File: src/rtl/tmboc_corr_acc_pkg.sv
// rtl/tmboc_corr_acc_pkg.sv - shared widths, code length and code-bit sign helper for the TMBOC correlator
package tmboc_corr_acc_pkg;

   localparam int SAMP_WIDTH_DEF = 4;
   localparam int ACC_WIDTH_DEF  = 24;
   localparam int EL_DLY_DEF     = 2;
   localparam int CODE_LEN       = 4092;

   // Code bit 0 maps to +1, code bit 1 maps to -1.
   function automatic logic signed [1:0] code_to_sign(input logic code_bit);
      return code_bit ? -2'sd1 : 2'sd1;
   endfunction

endpackage

File: src/rtl/tmboc_corr_acc_corr_arm.sv
// rtl/tmboc_corr_acc_corr_arm.sv - one replica arm: I/Q wipe-off and load/accumulate integrators
module tmboc_corr_acc_corr_arm
   import tmboc_corr_acc_pkg::*;
#(
   parameter int SAMP_WIDTH = SAMP_WIDTH_DEF,
   parameter int ACC_WIDTH  = ACC_WIDTH_DEF
) (
   input  logic                         rx_clk,
   input  logic                         rx_rst,
   input  logic                         en,
   input  logic                         load,
   input  logic                         code,
   input  logic signed [SAMP_WIDTH-1:0] samp_i,
   input  logic signed [SAMP_WIDTH-1:0] samp_q,
   output logic signed [ACC_WIDTH-1:0]  acc_i,
   output logic signed [ACC_WIDTH-1:0]  acc_q
);

   logic signed [1:0]           sgn;
   logic signed [ACC_WIDTH-1:0] ext_i;
   logic signed [ACC_WIDTH-1:0] ext_q;
   logic signed [ACC_WIDTH-1:0] prod_i;
   logic signed [ACC_WIDTH-1:0] prod_q;

   assign sgn = code_to_sign(code);

   // Negate after widening so the most negative sample flips to a positive value.
   assign ext_i  = ACC_WIDTH'(samp_i);
   assign ext_q  = ACC_WIDTH'(samp_q);
   assign prod_i = (sgn < 0) ? -ext_i : ext_i;
   assign prod_q = (sgn < 0) ? -ext_q : ext_q;

   always_ff @(posedge rx_clk or posedge rx_rst) begin
      if (rx_rst) begin
         acc_i <= '0;
         acc_q <= '0;
      end else if (en) begin
         acc_i <= load ? prod_i : acc_i + prod_i;
         acc_q <= load ? prod_q : acc_q + prod_q;
      end
   end

endmodule

File: src/rtl/tmboc_corr_acc.sv
// rtl/tmboc_corr_acc.sv - early/prompt/late TMBOC correlator with per-period dump handshake
module tmboc_corr_acc
   import tmboc_corr_acc_pkg::*;
#(
   parameter int SAMP_WIDTH = SAMP_WIDTH_DEF,
   parameter int ACC_WIDTH  = ACC_WIDTH_DEF,
   parameter int EL_DLY     = EL_DLY_DEF
) (
   input  logic                         rx_clk,
   input  logic                         rx_rst,
   input  logic                         rx_en,
   input  logic signed [SAMP_WIDTH-1:0] rx_i,
   input  logic signed [SAMP_WIDTH-1:0] rx_q,
   input  logic                         rx_loc_code,
   input  logic                         rx_prn_sop,
   input  logic                         rx_dump_rdy,
   output logic                         tx_dump_valid,
   output logic signed [ACC_WIDTH-1:0]  tx_ie,
   output logic signed [ACC_WIDTH-1:0]  tx_qe,
   output logic signed [ACC_WIDTH-1:0]  tx_ip,
   output logic signed [ACC_WIDTH-1:0]  tx_qp,
   output logic signed [ACC_WIDTH-1:0]  tx_il,
   output logic signed [ACC_WIDTH-1:0]  tx_ql,
   output logic                         tx_dump_ovf
);

   localparam int TAPS = 2 * EL_DLY + 1;

   logic [TAPS-1:0] taps;
   logic [TAPS-1:1] dly_q;
   logic            primed;
   logic            capture;

   logic signed [ACC_WIDTH-1:0] acc_ie, acc_qe;
   logic signed [ACC_WIDTH-1:0] acc_ip, acc_qp;
   logic signed [ACC_WIDTH-1:0] acc_il, acc_ql;

   // Tap 0 is the live code bit; only the older taps are registered.
   assign taps = {dly_q, rx_loc_code};

   always_ff @(posedge rx_clk or posedge rx_rst) begin
      if (rx_rst) begin
         dly_q <= '0;
      end else if (rx_en) begin
         dly_q <= taps[TAPS-2:0];
      end
   end

   tmboc_corr_acc_corr_arm #(.SAMP_WIDTH(SAMP_WIDTH), .ACC_WIDTH(ACC_WIDTH)) u_arm_e (
      .rx_clk (rx_clk),
      .rx_rst (rx_rst),
      .en     (rx_en),
      .load   (rx_prn_sop),
      .code   (taps[0]),
      .samp_i (rx_i),
      .samp_q (rx_q),
      .acc_i  (acc_ie),
      .acc_q  (acc_qe)
   );

   tmboc_corr_acc_corr_arm #(.SAMP_WIDTH(SAMP_WIDTH), .ACC_WIDTH(ACC_WIDTH)) u_arm_p (
      .rx_clk (rx_clk),
      .rx_rst (rx_rst),
      .en     (rx_en),
      .load   (rx_prn_sop),
      .code   (taps[EL_DLY]),
      .samp_i (rx_i),
      .samp_q (rx_q),
      .acc_i  (acc_ip),
      .acc_q  (acc_qp)
   );

   tmboc_corr_acc_corr_arm #(.SAMP_WIDTH(SAMP_WIDTH), .ACC_WIDTH(ACC_WIDTH)) u_arm_l (
      .rx_clk (rx_clk),
      .rx_rst (rx_rst),
      .en     (rx_en),
      .load   (rx_prn_sop),
      .code   (taps[2*EL_DLY]),
      .samp_i (rx_i),
      .samp_q (rx_q),
      .acc_i  (acc_il),
      .acc_q  (acc_ql)
   );

   // The period running when reset releases is partial, so its sums are never dumped.
   assign capture = rx_en && rx_prn_sop && primed;

   always_ff @(posedge rx_clk or posedge rx_rst) begin
      if (rx_rst) begin
         primed        <= 1'b0;
         tx_dump_valid <= 1'b0;
         tx_dump_ovf   <= 1'b0;
         tx_ie         <= '0;
         tx_qe         <= '0;
         tx_ip         <= '0;
         tx_qp         <= '0;
         tx_il         <= '0;
         tx_ql         <= '0;
      end else begin
         if (rx_en && rx_prn_sop) begin
            primed <= 1'b1;
         end
         if (capture) begin
            tx_ie         <= acc_ie;
            tx_qe         <= acc_qe;
            tx_ip         <= acc_ip;
            tx_qp         <= acc_qp;
            tx_il         <= acc_il;
            tx_ql         <= acc_ql;
            tx_dump_valid <= 1'b1;
            if (tx_dump_valid && !rx_dump_rdy) begin
               tx_dump_ovf <= 1'b1;
            end
         end else if (tx_dump_valid && rx_dump_rdy) begin
            tx_dump_valid <= 1'b0;
         end
      end
   end

endmodule

File: config.mk
export PLATFORM = asap7
export DESIGN_NAME = tmboc_corr_acc
export DESIGN_NICKNAME = d
export VERILOG_FILES = /design/src/rtl/tmboc_corr_acc_pkg.sv /design/src/rtl/tmboc_corr_acc_corr_arm.sv /design/src/rtl/tmboc_corr_acc.sv
export SDC_FILE = /design/constraint.sdc
export NUM_CORES = 1
export LEC_CHECK = 0
export CAP_MARGIN = 20
export CORE_MARGIN = 1
export CORE_UTILIZATION = 55
export CORNER = BC
export DETAILED_ROUTE_END_ITERATION = 10
export DONT_BUFFER_PORTS = 1
export PLACE_DENSITY = 0.73
export REMOVE_ABC_BUFFERS = 1
export SLEW_MARGIN = 25
export SYNTH_ARGS = -nofsm -noshare
export SYNTH_HDL_FRONTEND = slang
export SYNTH_SLANG_ARGS = --single-unit
File: constraint.sdc
# times in ps, capacitances in fF
create_clock -name rx_clk -period 830 [get_ports rx_clk]
set_input_delay 166 -clock rx_clk [delete_from_list [all_inputs] [get_ports rx_clk]]
set_output_delay 166 -clock rx_clk [all_outputs]
set_load 1 [all_outputs]
==> results of run 1 <==
[cells in the final DEF (no fill, tap or decap), types with 6 or more instances in the layout]
cell type	count
INVx5_ASAP7_75t_R	6
INVx1_ASAP7_75t_R	302
AOI211x1_ASAP7_75t_R	22
OA21x2_ASAP7_75t_R	239
AO31x2_ASAP7_75t_R	17
AO211x2_ASAP7_75t_R	13
AND4x1_ASAP7_75t_R	81
BUFx16f_ASAP7_75t_R	21
OR3x1_ASAP7_75t_R	141
XNOR2x2_ASAP7_75t_R	16
AO32x1_ASAP7_75t_R	34
NOR2x1_ASAP7_75t_R	89
AND5x1_ASAP7_75t_R	24
NAND2x1_ASAP7_75t_R	197
NAND3x1_ASAP7_75t_R	8
OR2x2_ASAP7_75t_R	41
OA31x2_ASAP7_75t_R	6
OR5x1_ASAP7_75t_R	41
OR4x1_ASAP7_75t_R	65
DFFASRHQNx1_ASAP7_75t_R	295
OAI22x1_ASAP7_75t_R	43
OAI21x1_ASAP7_75t_R	82
AO221x1_ASAP7_75t_R	21
TIEHIx1_ASAP7_75t_R	295
AOI21x1_ASAP7_75t_R	59
OA211x2_ASAP7_75t_R	99
AO22x1_ASAP7_75t_R	46
MAJx2_ASAP7_75t_R	6
AND2x2_ASAP7_75t_R	85
AND3x1_ASAP7_75t_R	112
FAx1_ASAP7_75t_R	12
AO21x1_ASAP7_75t_R	341
BUFx3_ASAP7_75t_R	10
BUFx6f_ASAP7_75t_R	7
AOI22x1_ASAP7_75t_R	10
[routing by layer]
layer  vias up  global-route usage (%)  part of all wire, %
M7           -                       0                    0
M3        2029                    26.5                   51
M2       15598                    29.0                   35
M1       10000                       -                    -
M5           0                    1.50                  2.0
M4         178                    2.76                   12
M6           0                       0                    0
[power by group through the flow]
| stage | Clock [uW] | Sequential [uW] | Combinational [uW] |
|---|---|---|---|
| final | 453 | 1060 | 1270 |
| after global routing | 474 | 1080 | 1320 |
| after global placement | 0 | 1060 | 1230 |
| after CTS | 459 | 1060 | 1260 |
| after detailed placement | 0 | 1070 | 1250 |
| after floorplan | 0 | 1030 | 1140 |
[how the worst max path moves through the flow]
stage | slack [ps] | end
detailed placement | 322 | u_arm_l.acc_i[17]
global placement | 326 | u_arm_l.acc_i[17]
global route | 344 | u_arm_l.acc_q[23]
CTS | 361 | u_arm_l.acc_q[23]
finish | 327 | u_arm_e.acc_i[17]
floorplan | -194 | tx_ie[11]
[area by class of cell]
| type | count | area, um2 | share of cell area, % |
|---|---|---|---|
| clock buffer | 22 | 6.36 | 1.75 |
| clock inverter | 12 | 1.98 | 0.544 |
| inverter | 306 | 13.5 | 3.69 |
| multi-input combinational | 1979 | 207 | 56.9 |
| sequential | 295 | 112 | 30.7 |
| tap | 233 | 6.79 | 1.87 |
| tie | 295 | 12.9 | 3.54 |
| timing repair buffer | 22 | 3.50 | 0.961 |
[critical path, delay by kind of cell]
kind / cells / cell delay, ps
buffers and inverters: 4 / 220
AO/OA/AOI/OAI: 3 / 52
[through the flow]
stage | instances | total power, uW | hold slack, ps | setup slack, ps
floorplan | 2875 | 2170 | 41.0 | -194
global placement | 3123 | 2300 | 42.0 | 326
detailed placement | 3123 | 2320 | 42.2 | 322
CTS | 3157 | 2770 | 42.7 | 361
global route | 3164 | 2870 | 44.1 | 344
finish | 3164 | 2790 | 42.7 | 327
[cell families after synthesis]
| family | after synthesis | share of synthesized area (%) |
|---|---|---|
| AOI/OAI and AO/OA | 1048 | 33.2 |
| xor gates and xnor gates | 18 | 0.814 |
| adders and majority gates | 18 | 0.913 |
| buffers and inverters | 597 | 10.0 |
| DFF | 295 | 31.5 |
| other | 1 | 0.0123 |
| and+or+nand+nor | 895 | 23.6 |
==> tab_implementation.tex, run 1 <==
\begin{tabular}{lr}
\hline
Metric & Value \\
\hline
\multicolumn{2}{l}{\textbf{Run status}} \\
Status & completed \\
\multicolumn{2}{l}{\textbf{Drt}} \\
Total routed wire length on the M2 layer & approximately 2800 um \\
Sum of M4 wire segment lengths after detailed routing & between 900 and 1000 um \\
Drt drc & 0 \\
Antenna Violating Nets Remaining & 0 \\
Vias after detailed routing & $\sim$28000 \\
Detailed-routed wire length on M3 & approximately 4200 um \\
Initial drt markers & 806 \\
Number of search-and-repair iterations in the first detailed-routing pass & 7 \\
Drt total wl & 8100 um \\
Drt wl/cell & $\sim$2.6 um \\
Per-cell via count in the routed design & about 8.8 \\
\multicolumn{2}{l}{\textbf{Synthesis}} \\
Number of library cell types mapped by synthesis & 50 \\
Proportion of synthesized flip-flops having asynchronous set or reset & 100\% \\
Sequential cell area fraction in the yosys report & a little under a third \\
Most used standard cell by instance count after synthesis & AO21x1\_ASAP7\_75t\_R \\
Cell type with the largest total area after synthesis & DFFASRHQNx1\_ASAP7\_75t\_R \\
Dominant register cell in the synthesized netlist & DFFASRHQNx1\_ASAP7\_75t\_R \\
Flops \& latches, synth & 295 \\
Post-Synthesis Cell Area & 355 um2 \\
Leading cell types by count after synthesis & 341 x AO21x1\_ASAP7\_75t\_R, 305 x INVx1\_ASAP7\_75t\_R, 295 x DFFASRHQNx1\_ASAP7\_75t\_R \\
Count of mapped cells out of synthesis & 2872 \\
Mean cell area of the mapped netlist & 0.123 um2 \\
Share of Yosys cell area claimed by the top area cell type & approximately a third \\
Leading cell types by total area after synthesis & DFFASRHQNx1\_ASAP7\_75t\_R 32\%, AO21x1\_ASAP7\_75t\_R 8.4\%, OA21x2\_ASAP7\_75t\_R 6.9\%, BUFx2\_ASAP7\_75t\_R 5.5\%, NAND2x1\_ASAP7\_75t\_R 4.9\% \\
Yosys synthesis warning count & 1 \\
\multicolumn{2}{l}{\textbf{STA}} \\
Pin slew with the least headroom to its limit & between 200 and 300 ps \\
Clk\_skew & between 8 and 9 ps \\
Final hold vios & 0 \\
Unrepaired setup endpoints after global routing & false \\
Crit path time final & 503 ps \\
Tightest slew margin relative to the limit & about a tenth \\
Final-report max-slew violation count & 0 \\
Fmax & 1.99 GHz \\
Setup-failing EPs final & 0 \\
Post-Route Setup TNS & 0 ps \\
Fin crit share & 60.6\% \\
\multicolumn{2}{l}{\textbf{CTS}} \\
Clk sink count & 295 \\
Clock Path Buffers & 3 \\
Clock-pin slew on the worst setup and hold paths & 13 ps \\
Number of hold buffers added after cts & 0 \\
Clock latency of the later-clocked register in the worst-skew pair & 73 ps \\
Post-CTS Setup Repair Bufs & 0 \\
Post-cts repair resize count & 0 \\
TritonCTS clock tree & done \\
Inserted Clock Buffers & 19 \\
Root buf cell & BUFx8\_ASAP7\_75t\_R \\
Total number of H-tree levels & 1 \\
\multicolumn{2}{l}{\textbf{Power and ir drop}} \\
Combinational cell fraction of total power & 45.6\% \\
Pwr dens & 7660 nW/um2 \\
Leakage & 0.184 uW \\
Net switching share of the total power & 43.0\% \\
Total net switching power & 1200 uW \\
Highest ir drop seen on vdd & 2.74 mV \\
Design internal power & 1590 uW \\
Portion of total power attributed to sequential cells & 38.1\% \\
Clock share of power & 16.3\% \\
\multicolumn{2}{l}{\textbf{Hold path}} \\
Destination of the worst hold path & u\_arm\_p.acc\_i[23] \\
Tightest Hold Check Type & register to register \\
Depth of the worst hold-timing path & 1 \\
Hold Startpoint & u\_arm\_p.acc\_i[23] \\
\multicolumn{2}{l}{\textbf{Finish}} \\
Post-route design area & 364 um2 \\
Antenna diode count & 0 \\
Post-layout util & 57.3\% \\
Fillers & 3370 \\
Post-layout net count & 2944 \\
Post-synthesis to final-layout area growth & 2.70\% \\
Share of cells above drive strength 1 & 20.7\% \\
\multicolumn{2}{l}{\textbf{GRT}} \\
Global-route wire length before repair & approximately 13000 um \\
Global router's overall resource usage & 12.3\% \\
Pin count of the biggest net entering global routing & approximately 250 \\
Vias in the first global route & 24316 \\
Congestion Overflow GR & 0 \\
\multicolumn{2}{l}{\textbf{Placed design}} \\
Dpl cell area & roughly 350 um2 \\
Buffers added on ports & 0 \\
Final weighted congestion in routability-driven placement & 0.570 \\
Estimated wirelength of the detail-placed design & 5290 um \\
\multicolumn{2}{l}{\textbf{Worst setup path}} \\
Crit path top cell by count & BUFx16f\_ASAP7\_75t\_R \\
Endpoint of the lowest-slack register-to-register path & u\_arm\_l.acc\_q[23] \\
Launch point of the critical path & rx\_en \\
Data required time of the worst path & 885 ps \\
RR Startpoint & dly\_q[4] \\
Critical-path cell list & BUFx16f > BUFx16f > INVx2 > BUFx3 > AO21x1 > OA21x2 > AO221x1 \\
Sort of element at the start of the critical path & primary input \\
Largest fanout of any net on the critical path & 110 \\
CP max stage delay & approximately 100 ps \\
Worst R2R Path Depth & 13 \\
Slowest library cell on the worst path & INVx2\_ASAP7\_75t\_R \\
Data arrival time of the worst path & 558 ps \\
Crit end category & register \\
Critical path class & primary input to register \\
Reg-to-reg slack, setup & 356 ps \\
\multicolumn{2}{l}{\textbf{Floorplan}} \\
Starting Density & 55.8\% \\
Number of top-level pins & 160 \\
Area of the die & 750 um2 \\
Horizontal die dimension & 27.4 um \\
DIE HEIGHT & 27.4 um \\
Floorplan Core Area & approximately 640 um2 \\
Site row count & 93 \\
\multicolumn{2}{l}{\textbf{Flow run}} \\
Max-cap violations & 0 \\
\hline
\end{tabular}
Note: power is estimated with default switching activity, not from simulation.
==> run 2, diff against run 1 <==
--- a/config.mk
+++ b/config.mk
@@ -5,6 +5,7 @@
 export SDC_FILE = /design/constraint.sdc
 export NUM_CORES = 1
 export LEC_CHECK = 0
+export ABC_AREA = 1
 export CAP_MARGIN = 20
 export CORE_MARGIN = 1
 export CORE_UTILIZATION = 55
==> constraint.sdc (replaced) <==
# times in ps, capacitances in fF
create_clock -name rx_clk -period 520 [get_ports rx_clk]
set_input_delay 104 -clock rx_clk [delete_from_list [all_inputs] [get_ports rx_clk]]
set_output_delay 104 -clock rx_clk [all_outputs]
set_load 1 [all_outputs]
==> tab_implementation.tex, run 2 <==
\begin{tabular}{lr}
\hline
Metric & Value \\
\hline
\multicolumn{2}{l}{\textbf{Run status}} \\
Status & completed (unchanged) \\
\multicolumn{2}{l}{\textbf{Drt}} \\
Number of search-and-repair iterations in the first detailed-routing pass & 4 (was 7) \\
Per-cell via count in the routed design & 7.47 (was 8.79) \\
Vias after detailed routing & 25835 (was 27805) \\
Antenna Violating Nets Remaining & 0 (unchanged) \\
Drt drc & 0 (unchanged) \\
Drt total wl & 7770 um (was 8100 um) \\
Drt wl/cell & 2.25 um (was 2.56 um) \\
Initial drt markers & 436 (was 806) \\
\multicolumn{2}{l}{\textbf{Synthesis}} \\
Leading cell types by count after synthesis & 537 x INVx1\_ASAP7\_75t\_R, 351 x AO21x1\_ASAP7\_75t\_R, 295 x DFFASRHQNx1\_ASAP7\_75t\_R (was 341 x AO21x1\_ASAP7\_75t\_R, 305 x INVx1\_ASAP7\_75t\_R, 295 x DFFASRHQNx1\_ASAP7\_75t\_R) \\
Leading cell types by total area after synthesis & DFFASRHQNx1\_ASAP7\_75t\_R 31\%, XOR2x2\_ASAP7\_75t\_R 9.1\%, AO21x1\_ASAP7\_75t\_R 8.5\%, AOI21x1\_ASAP7\_75t\_R 7.7\%, OAI21x1\_ASAP7\_75t\_R 7.1\% (was DFFASRHQNx1\_ASAP7\_75t\_R 32\%, AO21x1\_ASAP7\_75t\_R 8.4\%, OA21x2\_ASAP7\_75t\_R 6.9\%, BUFx2\_ASAP7\_75t\_R 5.5\%, NAND2x1\_ASAP7\_75t\_R 4.9\%) \\
Most used standard cell by instance count after synthesis & INVx1\_ASAP7\_75t\_R (was AO21x1\_ASAP7\_75t\_R) \\
Proportion of synthesized flip-flops having asynchronous set or reset & 100\% (unchanged) \\
Sequential cell area fraction in the yosys report & 30.8\% (was 31.5\%) \\
Dominant register cell in the synthesized netlist & DFFASRHQNx1\_ASAP7\_75t\_R (unchanged) \\
Cell type with the largest total area after synthesis & DFFASRHQNx1\_ASAP7\_75t\_R (unchanged) \\
Number of library cell types mapped by synthesis & 30 (was 50) \\
Yosys synthesis warning count & 1 (unchanged) \\
Flops \& latches, synth & 295 (unchanged) \\
Share of Yosys cell area claimed by the top area cell type & 30.8\% (was 31.5\%) \\
Count of mapped cells out of synthesis & 2993 (was 2872) \\
Post-Synthesis Cell Area & 363 um2 (was 355 um2) \\
Mean cell area of the mapped netlist & 0.121 um2 (was 0.123 um2) \\
\multicolumn{2}{l}{\textbf{Finish}} \\
Share of cells above drive strength 1 & 14.8\% (was 20.7\%) \\
Most common cell after layout, fill and taps aside & INVx1\_ASAP7\_75t\_R (was AO21x1\_ASAP7\_75t\_R) \\
Antenna diode count & 0 (unchanged) \\
Top library cells by usage in the layout, fill and taps aside & 532 x INVx1\_ASAP7\_75t\_R, 351 x AO21x1\_ASAP7\_75t\_R, 295 x DFFASRHQNx1\_ASAP7\_75t\_R, 295 x TIEHIx1\_ASAP7\_75t\_R, 287 x NOR2x1\_ASAP7\_75t\_R (was 341 x AO21x1\_ASAP7\_75t\_R, 302 x INVx1\_ASAP7\_75t\_R, 295 x DFFASRHQNx1\_ASAP7\_75t\_R, 295 x TIEHIx1\_ASAP7\_75t\_R, 239 x OA21x2\_ASAP7\_75t\_R) \\
Post-layout util & 58.9\% (was 57.3\%) \\
Fillers & 3586 (was 3370) \\
Non-filler cells, final & 3458 (was 3164) \\
Post-layout net count & 3237 (was 2944) \\
Post-synthesis to final-layout area growth & 5.70\% (was 2.70\%) \\
\multicolumn{2}{l}{\textbf{CTS}} \\
Clock Path Buffers & 3 (unchanged) \\
Post-CTS Setup Repair Bufs & 0 (unchanged) \\
Number of hold buffers added after cts & 0 (unchanged) \\
Total number of H-tree levels & 1 (unchanged) \\
Clock latency of the later-clocked register in the worst-skew pair & 69 ps (was 73 ps) \\
Clk sink count & 295 (unchanged) \\
Post-cts repair resize count & 0 (unchanged) \\
Root buf cell & BUFx8\_ASAP7\_75t\_R (unchanged) \\
Inserted Clock Buffers & 18 (was 19) \\
TritonCTS clock tree & done (unchanged) \\
Clock-pin slew on the worst setup and hold paths & 15 ps (was 13 ps) \\
\multicolumn{2}{l}{\textbf{Floorplan}} \\
Number of top-level pins & 160 (unchanged) \\
Floorplan Core Area & 651 um2 (was 636 um2) \\
DIE HEIGHT & 27.7 um (was 27.4 um) \\
Area of the die & 767 um2 (was 750 um2) \\
Site row count & 94 (was 93) \\
Starting Density & 55.8\% (about the same) \\
Horizontal die dimension & 27.7 um (was 27.4 um) \\
\multicolumn{2}{l}{\textbf{Worst setup path}} \\
Data arrival time of the worst path & 449 ps (was 558 ps) \\
Buf/Inv on CP & 3 (was 4) \\
Slowest library cell on the worst path & AOI21x1\_ASAP7\_75t\_R (was INVx2\_ASAP7\_75t\_R) \\
CP max stage delay & 62 ps (was 101 ps) \\
Crit end category & register (unchanged) \\
RR Startpoint & dly\_q[4] (unchanged) \\
Critical path class & register to register (was primary input to register) \\
Sort of element at the start of the critical path & register (was primary input) \\
Largest fanout of any net on the critical path & 18 (was 110) \\
Critical-path cell list & INVx1 > AOI21x1 > BUFx6f > XOR2x2 > NOR2x1 > INVx1 > NOR2x1 > AOI21x1 > OAI21x1 > AND2x2 > OAI21x1 > NAND2x1 > AOI21x1 (was BUFx16f > BUFx16f > INVx2 > BUFx3 > AO21x1 > OA21x2 > AO221x1) \\
Crit path top cell by count & AOI21x1\_ASAP7\_75t\_R (was BUFx16f\_ASAP7\_75t\_R) \\
Crit path max-delay family & compound AO/OA/AOI/OAI gates (was buffers and inverters) \\
Launch point of the critical path & dly\_q[4] (was rx\_en) \\
Data required time of the worst path & 573 ps (was 885 ps) \\
\multicolumn{2}{l}{\textbf{STA}} \\
Crit path time final & 396 ps \\
Fmax & approximately 2.5 GHz \\
Tightest slew margin relative to the limit & 14.4\% (was 9.84\%) \\
Pin slew with the least headroom to its limit & 274 ps (was 289 ps) \\
Fin crit share & $\sim$76\% \\
Final hold vios & 0 (unchanged) \\
Unrepaired setup endpoints after global routing & false (unchanged) \\
Setup-failing EPs final & 0 (unchanged) \\
Clk\_skew & 7.42 ps (was 8.25 ps) \\
Final-report max-slew violation count & 0 (unchanged) \\
\multicolumn{2}{l}{\textbf{GRT}} \\
Congestion Overflow GR & 0 (unchanged) \\
Vias in the first global route & 23830 (was 24316) \\
Global router's overall resource usage & 12.0\% (was 12.3\%) \\
Global-route wire length before repair & 12300 um (was 12600 um) \\
Pin count of the biggest net entering global routing & 141 (was 246) \\
\multicolumn{2}{l}{\textbf{Power and ir drop}} \\
Pwr dens & 11100 nW/um2 (was 7660 nW/um2) \\
Leakage & 0.195 uW (was 0.184 uW) \\
Highest ir drop seen on vdd & 3.88 mV (was 2.74 mV) \\
\multicolumn{2}{l}{\textbf{Placed design}} \\
Final weighted congestion in routability-driven placement & 0.607 (was 0.570) \\
Buffers added on ports & 0 (unchanged) \\
Placed insts & 3424 (was 3123) \\
Estimated wirelength of the detail-placed design & 5760 um (was 5290 um) \\
\multicolumn{2}{l}{\textbf{Flow run}} \\
Max-cap violations & 0 (unchanged) \\
\multicolumn{2}{l}{\textbf{Hold path}} \\
Hold Startpoint & u\_arm\_e.acc\_i[2] (was u\_arm\_p.acc\_i[23]) \\
Tightest Hold Check Type & register to register (unchanged) \\
\hline
\end{tabular}
[run 2: cell types whose count changed in the layout (fill, tap and decap cells not counted), sizes merged, moves of 64 or more]
cell / previous run / this run
AOI21: 59 / 239
OR3: 141 / 0
OA21: 239 / 81
XOR2: 2 / 208
NOR2: 90 / 290
INV: 315 / 549
OR4: 65 / 1
OA211: 99 / 0
AND4: 81 / 0
OAI21: 82 / 220
[run 2: routing by layer]
metal	vias up	track usage [%]	wire [um]
M1	9679	-	-
M2	14595	28.9	2920
M3	1413	25.6	3920
M4	148	2.19	746
M5	0	1.64	183
M6	0	0	0
M7	-	0	0
[run 2: cells by family (layout without fill, tap and decap cells)]
group	count (synthesis)	count (layout)	share of synthesized area [%]
compound gates	967	967	28.5
xor+xnor	208	208	9.20
fa+ha+maj	12	12	0.675
buf+inv	670	605	9.44
flops	295	295	30.8
other cells	1	295	0.0121
simple gates	840	840	21.3
[run 2: layout make-up]
class,count,area [um2],share of cell area (%)
inverters,544,24.0,6.26
tie cells,295,12.9,3.36
clock inverters,5,0.423,0.110
clock buffers,26,6.58,1.71
well taps,236,6.88,1.79
repair buffers,30,4.14,1.08
multi-input cells,2027,217,56.5
flip-flops and latches,295,112,29.1
[run 2: worst register-to-register path, stage by stage, from the launching register on]
cell and delay, ps:
DFFASRHQNx1_ASAP7_75t_R 60, INVx1_ASAP7_75t_R 58, AOI21x1_ASAP7_75t_R 65, BUFx6f_ASAP7_75t_R 41, XOR2x2_ASAP7_75t_R 35, NOR2x1_ASAP7_75t_R 15
INVx1_ASAP7_75t_R 14, NOR2x1_ASAP7_75t_R 16, AOI21x1_ASAP7_75t_R 12, OAI21x1_ASAP7_75t_R 17, AND2x2_ASAP7_75t_R 22, OAI21x1_ASAP7_75t_R 10
NAND2x1_ASAP7_75t_R 8, AOI21x1_ASAP7_75t_R 9
[run 2: path summary, 6_finish.rpt]
check	endpoint	slack, ps	cells after the start
worst max-delay path	u_arm_l.acc_i[23]	124	13
worst min register to register	u_arm_e.acc_i[2]	39	1
worst min-delay path	u_arm_e.acc_i[2]	39	1
min in group asynchronous	tx_ql[11]	49	1
worst max register to register	u_arm_l.acc_i[23]	124	13
max in group asynchronous	tx_il[4]	334	3
[run 2: power by group]
group / switching (uW) / internal [uW] / leakage, uW
Sequential: 160 / 1020 / 0.0346
Combinational: 1440 / 977 / 0.153
Clock: 314 / 354 / 0.00672
[run 2: stage by stage]
step	area [um2]	hold slack, ps	setup TNS (ps)	worst slack (ps)	total power [uW]
final	384	38.7	0	124	4270
after global placement	375	38.2	0	108	3570
after global routing	384	36.0	0	109	4420
after floorplan	365	37.4	-59271	-147	3440
after detailed placement	376	38.8	0	111	3610
after CTS	383	35.0	0	133	4270
==> run 3, diff against run 2 <==
--- a/config.mk
+++ b/config.mk
@@ -12,7 +12,7 @@
 export CORNER = BC
 export DETAILED_ROUTE_END_ITERATION = 10
 export DONT_BUFFER_PORTS = 1
-export PLACE_DENSITY = 0.73
+export PLACE_DENSITY = 0.76
 export REMOVE_ABC_BUFFERS = 1
 export SLEW_MARGIN = 25
 export SYNTH_ARGS = -nofsm -noshare
==> constraint.sdc (replaced) <==
# times in ps, capacitances in fF
create_clock -name rx_clk -period 350 [get_ports rx_clk]
set_input_delay 70 -clock rx_clk [delete_from_list [all_inputs] [get_ports rx_clk]]
set_output_delay 70 -clock rx_clk [all_outputs]
set_load 1 [all_outputs]
==> tab_implementation.tex, run 3 (synthesis gave the netlist of run 2 again) <==
\begin{tabular}{lr}
\hline
Metric & Value \\
\hline
\multicolumn{2}{l}{\textbf{CTS}} \\
Inserted Clock Buffers & 18 (unchanged) \\
Clock-pin slew on the worst setup and hold paths & 16 ps (was 15 ps) \\
Root buf cell & BUFx8\_ASAP7\_75t\_R (unchanged) \\
Post-CTS Setup Repair Bufs & 0 (unchanged) \\
TritonCTS clock tree & done (unchanged) \\
Clk sink count & 295 (unchanged) \\
Number of hold buffers added after cts & 0 (unchanged) \\
Post-cts repair resize count & 0 (unchanged) \\
Clock latency of the later-clocked register in the worst-skew pair & 71 ps (was 69 ps) \\
Clock Path Buffers & 3 (unchanged) \\
Total number of H-tree levels & 1 (unchanged) \\
\multicolumn{2}{l}{\textbf{Run status}} \\
Status & completed (unchanged) \\
\multicolumn{2}{l}{\textbf{STA}} \\
Pin slew with the least headroom to its limit & 309 ps (was 274 ps) \\
Fin crit share & 94.1\% (was 76.1\%) \\
Crit path time final & 329 ps (was 396 ps) \\
Fmax & 3.04 GHz (was 2.53 GHz) \\
Tightest slew margin relative to the limit & 3.51\% (was 14.4\%) \\
Final-report max-slew violation count & 0 (unchanged) \\
Final hold vios & 0 (unchanged) \\
Final critical-path setup slack & 20.7 ps (was 124 ps) \\
Setup-failing EPs final & 0 (unchanged) \\
Clk\_skew & 7.62 ps (was 7.42 ps) \\
Unrepaired setup endpoints after global routing & false (unchanged) \\
\multicolumn{2}{l}{\textbf{Placed design}} \\
Estimated wirelength of the detail-placed design & 5900 um (was 5760 um) \\
Buffers added on ports & 0 (unchanged) \\
Post-placement worst setup slack & 6.86 ps (was 111 ps) \\
Dpl cell area & 378 um2 (was 376 um2) \\
Final weighted congestion in routability-driven placement & 0.599 (was 0.607) \\
\multicolumn{2}{l}{\textbf{Drt}} \\
Highest layer used for signal routing & M5 (unchanged) \\
Sum of M4 wire segment lengths after detailed routing & 797 um (was 746 um) \\
Number of search-and-repair iterations in the first detailed-routing pass & 4 (unchanged) \\
Antenna Violating Nets Remaining & 0 (unchanged) \\
Drt total wl & 7820 um (was 7770 um) \\
Detailed-routed wire length on M3 & 4000 um (was 3920 um) \\
Per-cell via count in the routed design & 7.47 (about the same) \\
Drt wl/cell & 2.25 um (about the same) \\
Total routed wire length on the M2 layer & 2840 um (was 2920 um) \\
Initial drt markers & 430 (was 436) \\
Drt drc & 0 (unchanged) \\
Vias after detailed routing & 25967 (was 25835) \\
\multicolumn{2}{l}{\textbf{Worst setup path}} \\
Largest fanout of any net on the critical path & 8 (was 18) \\
Data required time of the worst path & 399 ps (was 573 ps) \\
Sort of element at the start of the critical path & register (unchanged) \\
Critical path class & register to register (unchanged) \\
Crit end category & register (unchanged) \\
Data arrival time of the worst path & 378 ps (was 449 ps) \\
\multicolumn{2}{l}{\textbf{Finish}} \\
Antenna diode count & 0 (unchanged) \\
Register Area & 112 um2 (unchanged) \\
Footprint of the multi-input gates & 217 um2 (unchanged) \\
Top library cells by usage in the layout, fill and taps aside & 532 x INVx1\_ASAP7\_75t\_R, 351 x AO21x1\_ASAP7\_75t\_R, 295 x DFFASRHQNx1\_ASAP7\_75t\_R, 295 x TIEHIx1\_ASAP7\_75t\_R, 287 x NOR2x1\_ASAP7\_75t\_R (unchanged) \\
Post-synthesis to final-layout area growth & 6.18\% (was 5.70\%) \\
Post-route design area & 385 um2 (was 384 um2) \\
Most common cell after layout, fill and taps aside & INVx1\_ASAP7\_75t\_R (unchanged) \\
Post-layout net count & 3254 (was 3237) \\
Share of cells above drive strength 1 & 15.3\% (was 14.8\%) \\
Fillers & 3419 (was 3586) \\
\multicolumn{2}{l}{\textbf{GRT}} \\
Congestion Overflow GR & 0 (unchanged) \\
Vias in the first global route & 23896 (was 23830) \\
Pin count of the biggest net entering global routing & 136 (was 141) \\
Global-route wire length before repair & 12300 um (about the same) \\
Global router's overall resource usage & 12.1\% (was 12.0\%) \\
\multicolumn{2}{l}{\textbf{Power and ir drop}} \\
Leakage & 0.196 uW (was 0.195 uW) \\
Pwr dens & 16500 nW/um2 (was 11100 nW/um2) \\
Highest ir drop seen on vdd & 5.69 mV (was 3.88 mV) \\
\multicolumn{2}{l}{\textbf{Floorplan}} \\
Number of top-level pins & 160 (unchanged) \\
Site row count & 94 (unchanged) \\
Floorplan Core Area & 651 um2 (unchanged) \\
Starting Density & 55.8\% (unchanged) \\
Area of the die & 767 um2 (unchanged) \\
DIE HEIGHT & 27.7 um (unchanged) \\
Horizontal die dimension & 27.7 um (unchanged) \\
\multicolumn{2}{l}{\textbf{Flow run}} \\
Max-cap violations & 0 (unchanged) \\
\multicolumn{2}{l}{\textbf{Hold path}} \\
Tightest Hold Check Type & primary input to register (was register to register) \\
\hline
\end{tabular}
-- run 3: worst max-delay path: stages, from the launching register on --
cell and delay [ps]:
DFFASRHQNx1_ASAP7_75t_R 43, INVx1_ASAP7_75t_R 36, NOR2x1_ASAP7_75t_R 13, AO21x1_ASAP7_75t_R 24, FAx1_ASAP7_75t_R 40, NOR2x1_ASAP7_75t_R 20
AOI21x1_ASAP7_75t_R 15, AOI21x1_ASAP7_75t_R 19, OAI21x1_ASAP7_75t_R 24, NAND2x1_ASAP7_75t_R 16, NAND2x1_ASAP7_75t_R 16, OAI21x1_ASAP7_75t_R 9
AO21x1_ASAP7_75t_R 20, AOI22x1_ASAP7_75t_R 11
-- run 3: per-stage QoR --
step / std cells / utilization, % / TNS, ps / total power [uW] / hold slack (ps)
5_1_grt: 3476 / 59.2 / 0 / 6590 / 3.42
6_report: 3476 / 59.2 / 0 / 6370 / 6.06
3_3_place_gp: 3444 / 58.0 / 0 / 5310 / 38.2
3_5_place_dp: 3444 / 58.0 / 0 / 5360 / 38.8
2_1_floorplan: 3161 / - / -134604 / 5110 / 37.4
4_1_cts: 3476 / 59.2 / 0 / 6370 / 2.71
-- run 3: cell type report --
class	count	share of cell area, %
tie cells	295	3.35
clock buffers	23	1.65
flip-flops and latches	295	29.0
clock inverters	9	0.318
well taps	236	1.79
multi-input cells	2027	56.3
inverters	544	6.23
repair buffers	47	1.37
-- run 3: worst paths after layout --
check	startpoint	to	slack, ps	depth (start not counted)
max in group asynchronous	rx_rst	u_arm_l.acc_i[16]	237	2
worst max register to register	dly_q[2]	u_arm_p.acc_q[14]	21	13
worst min register to register	u_arm_p.acc_q[2]	u_arm_p.acc_q[2]	39	1
worst min-delay path	rx_dump_rdy	tx_dump_valid	6	2
worst max-delay path	dly_q[2]	u_arm_p.acc_q[14]	21	13
min in group asynchronous	rx_rst	tx_ql[10]	6	1
-- run 3: power by group --
group	internal (uW)	total (uW)	leakage, uW	switching, uW
sequential	1520	1750	0.0346	235
combinational	1450	3610	0.154	2150
clock	528	1010	0.00693	483
-- run 3: routing by layer --
layer  global-route usage [%]  up-vias
M7                          0        -
M6                          0        0
M5                       1.59        0
M4                       2.38      142
M3                       26.2     1480
M2                       28.7    14631
M1                          -     9714
